File: config.mk
export PLATFORM = asap7
export DESIGN_NAME = irq_encoder_8to3
export DESIGN_NICKNAME = d
export VERILOG_FILES = /design/src/rtl/irq_encoder_8to3_pkg.sv /design/src/rtl/irq_encoder_8to3_prio_sel.sv /design/src/rtl/irq_encoder_8to3.sv
export SDC_FILE = /design/constraint.sdc
export NUM_CORES = 1
export LEC_CHECK = 0
export BUFFER_PORTS_ARGS = -buffer_cell BUFx2_ASAP7_75t_R
export CORE_MARGIN = 0.5
export CORE_UTILIZATION = 40
export CORNER = TC
export DETAILED_ROUTE_END_ITERATION = 8
export PLACE_DENSITY = 0.73
export SETUP_SLACK_MARGIN = 15.0
export SLEW_MARGIN = 20
export SYNTH_ARGS = -nofsm -noshare
export SYNTH_HDL_FRONTEND = slang
export SYNTH_SLANG_ARGS = --single-unit
File: constraint.sdc
# times in ps, capacitances in fF
create_clock -name clk -period 359 [get_ports clk]
set_input_delay 71.8 -clock clk [delete_from_list [all_inputs] [get_ports clk]]
set_output_delay 71.8 -clock clk [all_outputs]
set_load 5 [all_outputs]
File: src/rtl/irq_encoder_8to3_pkg.sv
// ============================================================================
// irq_encoder_8to3_pkg
// Shared encoder/decoder definitions: code and one-hot widths, the 2-state
// presentation FSM encoding and a one-hot helper. Written so the 3-to-8
// decoder can import the same widths and encodings.
// Revision: 1.0 - initial release
// ============================================================================
`default_nettype none

package irq_encoder_8to3_pkg;

    localparam int CODE_W   = 3;
    localparam int ONEHOT_W = 8;

    // Presentation FSM encoding.
    typedef enum logic {
        ST_IDLE    = 1'b0,
        ST_PRESENT = 1'b1
    } state_t;

    // Binary index to one-hot vector.
    function automatic logic [ONEHOT_W-1:0] onehot(input logic [CODE_W-1:0] code);
        logic [ONEHOT_W-1:0] v;
        v = '0;
        v[code] = 1'b1;
        return v;
    endfunction

endpackage

`default_nettype wire

File: src/rtl/irq_encoder_8to3_prio_sel.sv
// ============================================================================
// prio_sel_8to3
// Purely combinational priority selector.
// Ports:
//   vec  in  8  candidate vector
//   idx  out 3  index of the highest-priority set bit (0 when none set)
//   any  out 1  at least one bit of vec is set
// PRIORITY_MSB = 0 : bit 0 wins; PRIORITY_MSB = 1 : bit 7 wins.
// Revision: 1.0 - initial release
// ============================================================================
`default_nettype none

module prio_sel_8to3
    import irq_encoder_8to3_pkg::*;
#(
    parameter bit PRIORITY_MSB = 1'b0
) (
    input  logic [ONEHOT_W-1:0] vec,
    output logic [CODE_W-1:0]   idx,
    output logic                any
);

    // The scan runs from lowest to highest priority so the last hit,
    // which is the highest-priority set bit, is the one that sticks.
    always_comb begin
        idx = '0;
        any = |vec;
        if (PRIORITY_MSB) begin
            for (int i = 0; i < ONEHOT_W; i++) begin
                if (vec[i]) idx = i[CODE_W-1:0];
            end
        end else begin
            for (int i = ONEHOT_W - 1; i >= 0; i--) begin
                if (vec[i]) idx = i[CODE_W-1:0];
            end
        end
    end

endmodule

`default_nettype wire

File: src/rtl/irq_encoder_8to3.sv
// ============================================================================
// irq_encoder_8to3
// Sequential 8-to-3 request encoder. Requests are latched into a pending
// register; the highest-priority pending request is presented as a 3-bit
// index with a valid/ready handshake, and each accepted index clears its
// pending bit. One index per cycle while ready is held high.
// Ports:
//   clk      in  1  rising-edge clock
//   rst      in  1  asynchronous active-high reset
//   enable   in  1  permits new presentations (does not gate capture)
//   req      in  8  request lines, a 1 sets the pending bit
//   ready    in  1  consumer accepts y when valid && ready
//   y        out 3  presented index (registered)
//   valid    out 1  y is meaningful (registered)
//   pending  out 8  pending register
//   dropped  out 8  one-cycle pulse: request hit an already-pending bit
// Revision: 1.0 - initial release
// ============================================================================
`default_nettype none

module irq_encoder_8to3
    import irq_encoder_8to3_pkg::*;
#(
    parameter bit PRIORITY_MSB = 1'b0
) (
    input  logic                clk,
    input  logic                rst,
    input  logic                enable,
    input  logic [ONEHOT_W-1:0] req,
    input  logic                ready,
    output logic [CODE_W-1:0]   y,
    output logic                valid,
    output logic [ONEHOT_W-1:0] pending,
    output logic [ONEHOT_W-1:0] dropped
);

    state_t              state, state_n;
    logic                acc;
    logic [ONEHOT_W-1:0] clr;
    logic [ONEHOT_W-1:0] pending_n;
    logic [ONEHOT_W-1:0] dropped_n;
    logic [CODE_W-1:0]   sel;
    logic                sel_any;
    logic [CODE_W-1:0]   y_n;
    logic                valid_n;

    assign acc = valid & ready;
    assign clr = acc ? onehot(y) : '0;

    // Set wins over clear: an event arriving on the bit being accepted is
    // re-pended rather than lost, and is not reported as dropped.
    assign pending_n = (pending & ~clr) | req;
    assign dropped_n = req & pending & ~clr;

    // Selection looks at the next pending value so a fresh request can be
    // presented on the edge that captures it (1-cycle latency).
    prio_sel_8to3 #(
        .PRIORITY_MSB (PRIORITY_MSB)
    ) u_prio_sel (
        .vec (pending_n),
        .idx (sel),
        .any (sel_any)
    );

    always_comb begin
        state_n = state;
        y_n     = y;
        valid_n = valid;
        case (state)
            ST_IDLE: begin
                if (enable && sel_any) begin
                    state_n = ST_PRESENT;
                    y_n     = sel;
                    valid_n = 1'b1;
                end
            end
            ST_PRESENT: begin
                // Without an accept the index is held: no preemption and
                // no retraction when enable falls.
                if (acc) begin
                    if (enable && sel_any) begin
                        y_n = sel;
                    end else begin
                        state_n = ST_IDLE;
                        valid_n = 1'b0;
                    end
                end
            end
            default: begin
                state_n = ST_IDLE;
                valid_n = 1'b0;
            end
        endcase
    end

    always_ff @(posedge clk or posedge rst) begin
        if (rst) begin
            state   <= ST_IDLE;
            y       <= '0;
            valid   <= 1'b0;
            pending <= '0;
            dropped <= '0;
        end else begin
            state   <= state_n;
            y       <= y_n;
            valid   <= valid_n;
            pending <= pending_n;
            dropped <= dropped_n;
        end
    end

endmodule

`default_nettype wire

==> metrics.log, run 1 <==
INFO  metric run_status = completed
INFO  metric final.hold.worst_slack = 36.5 ps
INFO  metric cts.root.buffer_cell = BUFx2_ASAP7_75t_R
INFO  metric wire_length_of_the_first_global_routing_pass = just under 500 um
INFO  metric layout.core_utilization = about 53%
INFO  metric rsz0062_at_grt = false
INFO  metric viasPerCell = 5.80
INFO  metric die_h = 7.45 um
INFO  metric core.rowCount = 23
INFO  metric report.final.setup_viol = 0
INFO  metric cts.repair_timing.setup_buffer_count = 0
INFO  metric wl_m4 = around 18 um
INFO  metric cts_repair_resize_count = 0
INFO  metric num-nets-final = 187
INFO  metric route.detailed.drc = 0
INFO  metric synthDominantCellAreaShare = 47.8%
INFO  metric synth_ff_type = DFFASRHQNx1_ASAP7_75t_R
INFO  metric diodes = 0
INFO  metric max_freq = 2980 MHz
INFO  metric hold_depth = 2
INFO  metric layout_common_cells = BUFx2_ASAP7_75t_R (35), INVx1_ASAP7_75t_R (27), DFFASRHQNx1_ASAP7_75t_R (21), TIEHIx1_ASAP7_75t_R (21), AO21x1_ASAP7_75t_R (8)
INFO  metric area_growth_syn_to_layout = 26.2%
INFO  metric start_kind = flip-flop
INFO  metric start_util = 42.1%
INFO  metric clock_power_share = 31.3%
INFO  metric seq_area = 7.96 sq um
INFO  metric power_leakage = about 16 nW
INFO  metric grt_max_degree = 22
INFO  metric holdBufCountCts = 0
INFO  metric first_global_vias = 1179
INFO  metric regToRegSetupSlack = 23 ps
INFO  metric dr_wl_m3 = 155 um
INFO  metric tritoncts.num_buffers = 3
INFO  metric clock_skew = 4.44 ps
INFO  metric final_layout_size_suffix_gt1_share = 33.3%
INFO  metric total_number_of_clock_tree_sinks = 21
INFO  metric die_area = 55.6 sq um
INFO  metric crit_end = y[1]$_DFFE_PP0P_
INFO  metric synth_async_sr_flop_share = 100%
INFO  metric clk_pin_slew = between 30 and 40 ps
INFO  metric post-route-cell-area = between 20 and 25 sq um
INFO  metric endpoint_kind = flip-flop
INFO  metric final-hold-violation-count = 0
INFO  metric netSwitchingFraction = slightly below 30%
INFO  metric die_w = 7.45 um
INFO  metric post-dp-hpwl = 238 um
INFO  metric power.total = 101 uW
INFO  metric max-clock-path-buffers = 2
INFO  metric routabilityCongestion = between 0.5 and 0.6
INFO  metric tightest_slew = between 150 and 200 ps
INFO  metric power.density = 4820 nW/um^2
INFO  metric vdd.ir_drop.worst = 0.00131 V
INFO  metric fillCellCount = 229
INFO  metric p_seq_share = roughly 56%
INFO  metric netlist-cell-type-count = 33
INFO  metric yosys_warnings = 1
INFO  metric synth_area_per_cell = 0.137 sq um
INFO  metric placedInstanceArea = 20.7 sq um
INFO  metric ant_nets = 0
INFO  metric drtIter0Drc = 43
INFO  metric cp.arrival = 367 ps
INFO  metric post_synth_instance_area = 16.7 sq um
INFO  metric crit_fanout = 9
INFO  metric period_minus_slack = around 340 ps
INFO  metric critical_path_required = 390 ps
INFO  metric vias = 1276
INFO  metric reg2reg_depth = 6
INFO  metric dp_slack = 10.4 ps
INFO  metric mostFrequentLayoutCell = BUFx2_ASAP7_75t_R
INFO  metric timing_max_transition_violations_final = 0
INFO  metric synth-seq-cells = 21
INFO  metric synth_area_leader_cell = DFFASRHQNx1_ASAP7_75t_R
INFO  metric tritoncts = done
INFO  metric numPlacedInstances = 216
INFO  metric p_int = slightly above 70 uW
INFO  metric worstReg2RegEnd = y[1]$_DFFE_PP0P_
INFO  metric slew-limit-headroom = between 40% and 50%
INFO  metric count_of_non_filler_cells_in_the_finished_layout = 220
INFO  metric htree_num_levels = 1
INFO  metric port-buffer-count = 31
INFO  metric part_of_the_yosys_area_used_for_sequential_elements = 47.8%
INFO  metric power_switching = around 30 uW
INFO  metric power_frac_comb = 13.1%
INFO  metric path_class = reg2reg
INFO  metric setup_slack = 23.5 ps
INFO  metric io_pins = 32
INFO  metric fin_crit_sh = ~93%
INFO  metric coreArea = around 40 sq um
INFO  metric synth.top_cells.by_area = DFFASRHQNx1_ASAP7_75t_R (48%), INVx1_ASAP7_75t_R (7.1%), AO21x1_ASAP7_75t_R (4.2%), NOR2x1_ASAP7_75t_R (3.7%), AND2x2_ASAP7_75t_R (3.1%)
INFO  metric worstSkewPairLatency = 47 ps
INFO  metric avgRoutedWirePerCell = 1.35 um
INFO  metric critical_path.reg2reg.startpoint = y[0]$_DFFE_PP0P_
INFO  metric finalSetupTns = 0 ps
INFO  metric timing.hold.worst.class = in2reg
INFO  metric cp-startpoint = y[0]$_DFFE_PP0P_
INFO  metric totalWireLength = 298 um
INFO  metric synth_cells = about 120
INFO  metric grt_overflow = 0
INFO  metric timing.max_cap.violations = 0
INFO  metric overall_track_demand_over_capacity_in_global_routing = between 6 and 7%
INFO  metric multi_input_area = 6.50 sq um
INFO  metric iteration_count_of_the_initial_detailed_routing_pass = 2
INFO  metric route.layer.m2.wl = 104 um
cell usage after synthesis, types with 2 or more instances:
master and instances:
AND2x2_ASAP7_75t_R 6, AND3x1_ASAP7_75t_R 6, AND4x1_ASAP7_75t_R 2, AO21x1_ASAP7_75t_R 8
AO32x1_ASAP7_75t_R 2, AOI21x1_ASAP7_75t_R 2, BUFx3_ASAP7_75t_R 3, BUFx6f_ASAP7_75t_R 2
DFFASRHQNx1_ASAP7_75t_R 21, INVx1_ASAP7_75t_R 27, INVx2_ASAP7_75t_R 4, NAND2x1_ASAP7_75t_R 4
NOR2x1_ASAP7_75t_R 7, OA21x2_ASAP7_75t_R 2, OR2x2_ASAP7_75t_R 3, OR3x1_ASAP7_75t_R 3
OR4x1_ASAP7_75t_R 2, OR5x1_ASAP7_75t_R 3
how the worst min path moves through the flow:
stage	slack [ps]	from	endpoint
2_1_floorplan	67	pending[2]$_DFF_PP0_	dropped[2]$_DFF_PP0_
3_3_place_gp	66	pending[1]$_DFF_PP0_	dropped[1]$_DFF_PP0_
3_5_place_dp	68	pending[3]$_DFF_PP0_	dropped[3]$_DFF_PP0_
4_1_cts	35	req[3]	dropped[3]$_DFF_PP0_
5_1_grt	34	req[1]	dropped[1]$_DFF_PP0_
6_report	37	req[1]	dropped[1]$_DFF_PP0_
state kept, by name, summed over array words and instances (netlist names):
register	count
pending	8
dropped	8
valid	1
y	3
state	1
critical path: stages, from the launching register on:
cell,delay [ps]
DFFASRHQNx1_ASAP7_75t_R,94
INVx2_ASAP7_75t_R,23
OR5x1_ASAP7_75t_R,42
AO221x1_ASAP7_75t_R,36
OR5x1_ASAP7_75t_R,63
OA211x2_ASAP7_75t_R,48
AOI21x1_ASAP7_75t_R,13
cell families after synthesis:
group | Yosys count | synth area share, %
AO/OA/AOI/OAI | 22 | 15.6
AND/OR/NAND/NOR | 40 | 23.4
buffers and inverters | 38 | 12.9
flip-flops | 21 | 47.8
other | 1 | 0.262
cell type report:
type / instances / area share, %
Sequential cell: 21 / 37.8
Multi-Input combinational cell: 62 / 30.9
Timing Repair Buffer: 35 / 12.4
Inverter: 31 / 6.72
Tap cell: 46 / 6.38
Tie cell: 21 / 4.37
Clock buffer: 4 / 1.39
power by group through the flow:
stage | combinational [mW] | clock, mW | sequential [mW]
final | 0.0133 | 0.0318 | 0.0564
after global routing | 0.0140 | 0.0342 | 0.0564
after CTS | 0.0133 | 0.0329 | 0.0564
after floorplan | 0.00883 | 0 | 0.0583
after global placement | 0.0132 | 0 | 0.0584
after detailed placement | 0.0133 | 0 | 0.0584
routing by layer:
metal / share of wire [%] / vias up / track usage [%]
M1: - / 476 / -
M2: 35 / 694 / 14.1
M3: 52 / 77 / 14.6
M4: 6.0 / 29 / 1.25
M5: 6.4 / 0 / 3.50
M6: 0 / 0 / 0
M7: 0 / - / 0
No activity file was read; power rests on OpenSTA's default activity.
==> run 2: changes to the inputs <==
--- a/config.mk
+++ b/config.mk
@@ -5,12 +5,13 @@
 export SDC_FILE = /design/constraint.sdc
 export NUM_CORES = 1
 export LEC_CHECK = 0
+export ABC_AREA = 1
 export BUFFER_PORTS_ARGS = -buffer_cell BUFx2_ASAP7_75t_R
 export CORE_MARGIN = 0.5
 export CORE_UTILIZATION = 40
 export CORNER = TC
 export DETAILED_ROUTE_END_ITERATION = 8
-export PLACE_DENSITY = 0.73
+export PLACE_DENSITY = 0.72
 export SETUP_SLACK_MARGIN = 15.0
 export SLEW_MARGIN = 20
 export SYNTH_ARGS = -nofsm -noshare
==> metrics.log, run 2 <==
INFO  metric run_status = completed
INFO  metric layout_common_cells = BUFx2_ASAP7_75t_R (34), INVx1_ASAP7_75t_R (31), DFFASRHQNx1_ASAP7_75t_R (21), TIEHIx1_ASAP7_75t_R (21), NAND2x1_ASAP7_75t_R (13)
INFO  metric path_class = reg2reg
INFO  metric grt_util_m3 = 13.6% (-1.0 points)
INFO  metric post_synth_instance_area = 17.9 sq um (+7.6%)
INFO  metric max_freq = 3230 MHz (+8.4%)
INFO  metric htree_num_levels = 1 (unchanged)
INFO  metric synth_area_per_cell = 0.138 sq um (+0.99%)
INFO  metric area_growth_syn_to_layout = 26.7%
INFO  metric num-nets-final = 198 (+5.9%)
INFO  metric coreArea = 43.0 sq um (+8.8%)
INFO  metric regs_by_ff_count = dropped x8, pending x8, y x3
INFO  metric start_util = 41.7% (-0.45 points)
INFO  metric vdd.ir_drop.worst = 0.00234 V (+79%)
INFO  metric final_layout_size_suffix_gt1_share = 30.3% (-3.1 points)
INFO  metric fin_crit_sh = 86.2% (-7.3 points)
INFO  metric yosys_warnings = 1 (unchanged)
INFO  metric io_pins = 32 (unchanged)
INFO  metric critical_path.reg2reg.startpoint = valid$_DFFE_PP0P_
INFO  metric crit_end = valid$_DFFE_PP0P_
INFO  metric global_route.peak_usage_layer = M3
INFO  metric core.rowCount = 24 (+4.3%)
INFO  metric synthDominantCellAreaShare = 44.4% (-3.4 points)
INFO  metric dp_slack = 44.8 ps (+34.4 ps)
INFO  metric route.layer.m2.wl = 98 um (-5.8%)
INFO  metric synth.top_cells.by_area = DFFASRHQNx1_ASAP7_75t_R (44%), AOI21x1_ASAP7_75t_R (7.8%), INVx1_ASAP7_75t_R (7.6%), OAI21x1_ASAP7_75t_R (6.5%), NAND2x1_ASAP7_75t_R (6.3%)
INFO  metric fillCellCount = 229 (unchanged)
INFO  metric synth_cells = 130 (+6.6%)
INFO  metric final-hold-violation-count = 0 (unchanged)
INFO  metric grt_overflow = 0 (unchanged)
INFO  metric grt.m4_usage = 2.01% (+0.76 points)
INFO  metric reg2reg_depth = 8 (+2)
INFO  metric post-dp-hpwl = 243 um (+2.2%)
INFO  metric count_of_non_filler_cells_in_the_finished_layout = 233 (+5.9%)
INFO  metric multi_input_area = 7.77 sq um (+20%)
INFO  metric holdBufCountCts = 0 (unchanged)
INFO  metric cts_repair_resize_count = 0 (unchanged)
INFO  metric crit_fanout = 7 (-2)
INFO  metric route.detailed.drc = 0 (unchanged)
INFO  metric ant_nets = 0 (unchanged)
INFO  metric port-buffer-count = 31 (unchanged)
INFO  metric overall_track_demand_over_capacity_in_global_routing = 6.67% (-0.18 points)
INFO  metric cts.repair_timing.setup_buffer_count = 0 (unchanged)
INFO  metric routabilityCongestion = 0.479 (-4.2%)
INFO  metric drtIter0Drc = 6 (-86%)
INFO  metric avgRoutedWirePerCell = 1.19 um (-12%)
INFO  metric cp-startpoint = valid$_DFFE_PP0P_
INFO  metric synth_ff_type = DFFASRHQNx1_ASAP7_75t_R
INFO  metric cts.root.buffer_cell = BUFx2_ASAP7_75t_R
INFO  metric iteration_count_of_the_initial_detailed_routing_pass = 3 (+1)
INFO  metric total_number_of_clock_tree_sinks = 21 (unchanged)
INFO  metric vias = 1167 (-8.5%)
INFO  metric report.final.setup_viol = 0 (unchanged)
INFO  metric die_w = 7.70 um (+3.2%)
INFO  metric grt_max_degree = 22 (unchanged)
INFO  metric worstSkewPairLatency = 48 ps (about the same)
INFO  metric part_of_the_yosys_area_used_for_sequential_elements = 44.4% (-3.4 points)
INFO  metric start_kind = flip-flop
INFO  metric period_minus_slack = 309 ps (-26.0 ps)
INFO  metric setup_slack = 49.5 ps (+26.0 ps)
INFO  metric cp.arrival = 341 ps (-26 ps)
INFO  metric rsz0062_at_grt = false
INFO  metric timing.max_cap.violations = 0 (unchanged)
INFO  metric power.density = 9840 nW/um^2 (+100%)
INFO  metric synth_async_sr_flop_share = 100% (unchanged)
INFO  metric critical_path_required = 391 ps (about the same)
INFO  metric die_area = 59.2 sq um (+6.6%)
INFO  metric tritoncts = done
INFO  metric totalWireLength = 277 um (-7.0%)
INFO  metric final.hold.worst_slack = 34.8 ps (-1.77 ps)
INFO  metric ys_top_cells_by_count = INVx1_ASAP7_75t_R (31), DFFASRHQNx1_ASAP7_75t_R (21), NAND2x1_ASAP7_75t_R (13), AOI21x1_ASAP7_75t_R (12)
INFO  metric max-clock-path-buffers = 2 (unchanged)
INFO  metric layout.core_utilization = 52.8% (-0.39 points)
INFO  metric clk_pin_slew = 36 ps (about the same)
INFO  metric wl_m4 = 19 um (+5.6%)
INFO  metric tritoncts.num_buffers = 3 (unchanged)
INFO  metric first_global_vias = 1133 (-3.9%)
INFO  metric finalSetupTns = 0 ps (unchanged)
INFO  metric die_h = 7.70 um (+3.2%)
INFO  metric worstReg2RegEnd = valid$_DFFE_PP0P_
INFO  metric regToRegSetupSlack = 50 ps (+26 ps)
INFO  metric numPlacedInstances = 229 (+6.0%)
INFO  metric wire_length_of_the_first_global_routing_pass = 486 um (-1.6%)
INFO  metric synth_area_leader_cell = DFFASRHQNx1_ASAP7_75t_R
INFO  metric netlist-cell-type-count = 18 (-45%)
INFO  metric slew-limit-headroom = 45.3% (-0.20 points)
INFO  metric grt_util_m2 = 13.5% (-0.52 points)
INFO  metric clock_skew = 4.30 ps (-0.137 ps)
INFO  metric diodes = 0 (unchanged)
INFO  metric viasPerCell = 5.01 (-14%)
INFO  metric timing.hold.worst.class = in2reg
INFO  metric timing_max_transition_violations_final = 0 (unchanged)
INFO  metric endpoint_kind = flip-flop
INFO  metric synth-seq-cells = 21 (unchanged)
INFO  metric power_leakage = 15.6 nW (-2.6%)
INFO  metric seq_area = 7.96 sq um (unchanged)
INFO  metric tightest_slew = 175 ps (+0.631 ps)
INFO  metric yosysMostFrequentCell = INVx1_ASAP7_75t_R
INFO  metric dr_wl_m3 = 142 um (-8.4%)
INFO  metric mostFrequentLayoutCell = BUFx2_ASAP7_75t_R
## run 2: cell count changes after synthesis, moves of 4 or more
cell,delta
INVx1_ASAP7_75t_R,+4
NAND3x1_ASAP7_75t_R,+5
AO21x1_ASAP7_75t_R,-8
AND2x2_ASAP7_75t_R,-5
OAI21x1_ASAP7_75t_R,+9
NAND2x1_ASAP7_75t_R,+9
AOI21x1_ASAP7_75t_R,+10
NAND2x2_ASAP7_75t_R,+6
## run 2: critical path: stages, from the launching register on
cell and delay (ps):
DFFASRHQNx1_ASAP7_75t_R 92, NOR2x2_ASAP7_75t_R 45, NAND3x1_ASAP7_75t_R 25, AOI21x1_ASAP7_75t_R 21, NAND2x2_ASAP7_75t_R 20, NOR2x1_ASAP7_75t_R 17
AOI21x1_ASAP7_75t_R 34, NOR2x1_ASAP7_75t_R 25, OAI21x1_ASAP7_75t_R 15
## run 2: final cells by class
class	instances	share of cell area (%)
well taps	48	6.16
flip-flops and latches	21	35.0
clock buffers	4	1.86
tie cells	21	4.04
repair buffers	32	10.3
inverters	39	8.34
multi-input cells	68	34.2
## run 2: worst min-delay path by stage
| stage | from | to | slack, ps | cells past startpoint |
|---|---|---|---|---|
| 2_1_floorplan | state$_DFF_PP0_ | valid$_DFFE_PP0P_ | 66 | 2 |
| 3_3_place_gp | pending[7]$_DFF_PP0_ | dropped[7]$_DFF_PP0_ | 68 | 2 |
| 3_5_place_dp | pending[4]$_DFF_PP0_ | dropped[4]$_DFF_PP0_ | 69 | 2 |
| 4_1_cts | req[5] | dropped[5]$_DFF_PP0_ | 34 | 2 |
| 5_1_grt | req[5] | dropped[5]$_DFF_PP0_ | 31 | 2 |
| 6_report | req[5] | dropped[5]$_DFF_PP0_ | 35 | 2 |
## run 2: stage by stage
step | power, mW | area (sq um)
4_1_cts | 0.225 | 22.7
2_1_floorplan | 0.170 | 18.8
3_5_place_dp | 0.185 | 22.3
5_1_grt | 0.232 | 22.7
6_report | 0.223 | 22.7
3_3_place_gp | 0.184 | 22.3
## run 2: metal layers
metal | up-vias | part of all wire [%]
M5 | 0 | 5.8
M3 | 51 | 51
M4 | 23 | 6.9
M1 | 471 | -
M6 | 0 | 0
M7 | - | 0
M2 | 622 | 35
## run 2: report_power, final
group | switching [mW] | total [mW] | internal, mW
registers | 0.0130 | 0.0871 | 0.0742
logic | 0.0662 | 0.0950 | 0.0288
clock network | 0.0210 | 0.0413 | 0.0203
## run 2: logic make-up after synthesis
family                 share of synthesized area [%]
AND/OR/NAND/NOR                                 28.5
buffers and inverters                           12.0
AO/OA/AOI/OAI                                   14.9
flip-flops                                      44.4
other                                          0.244
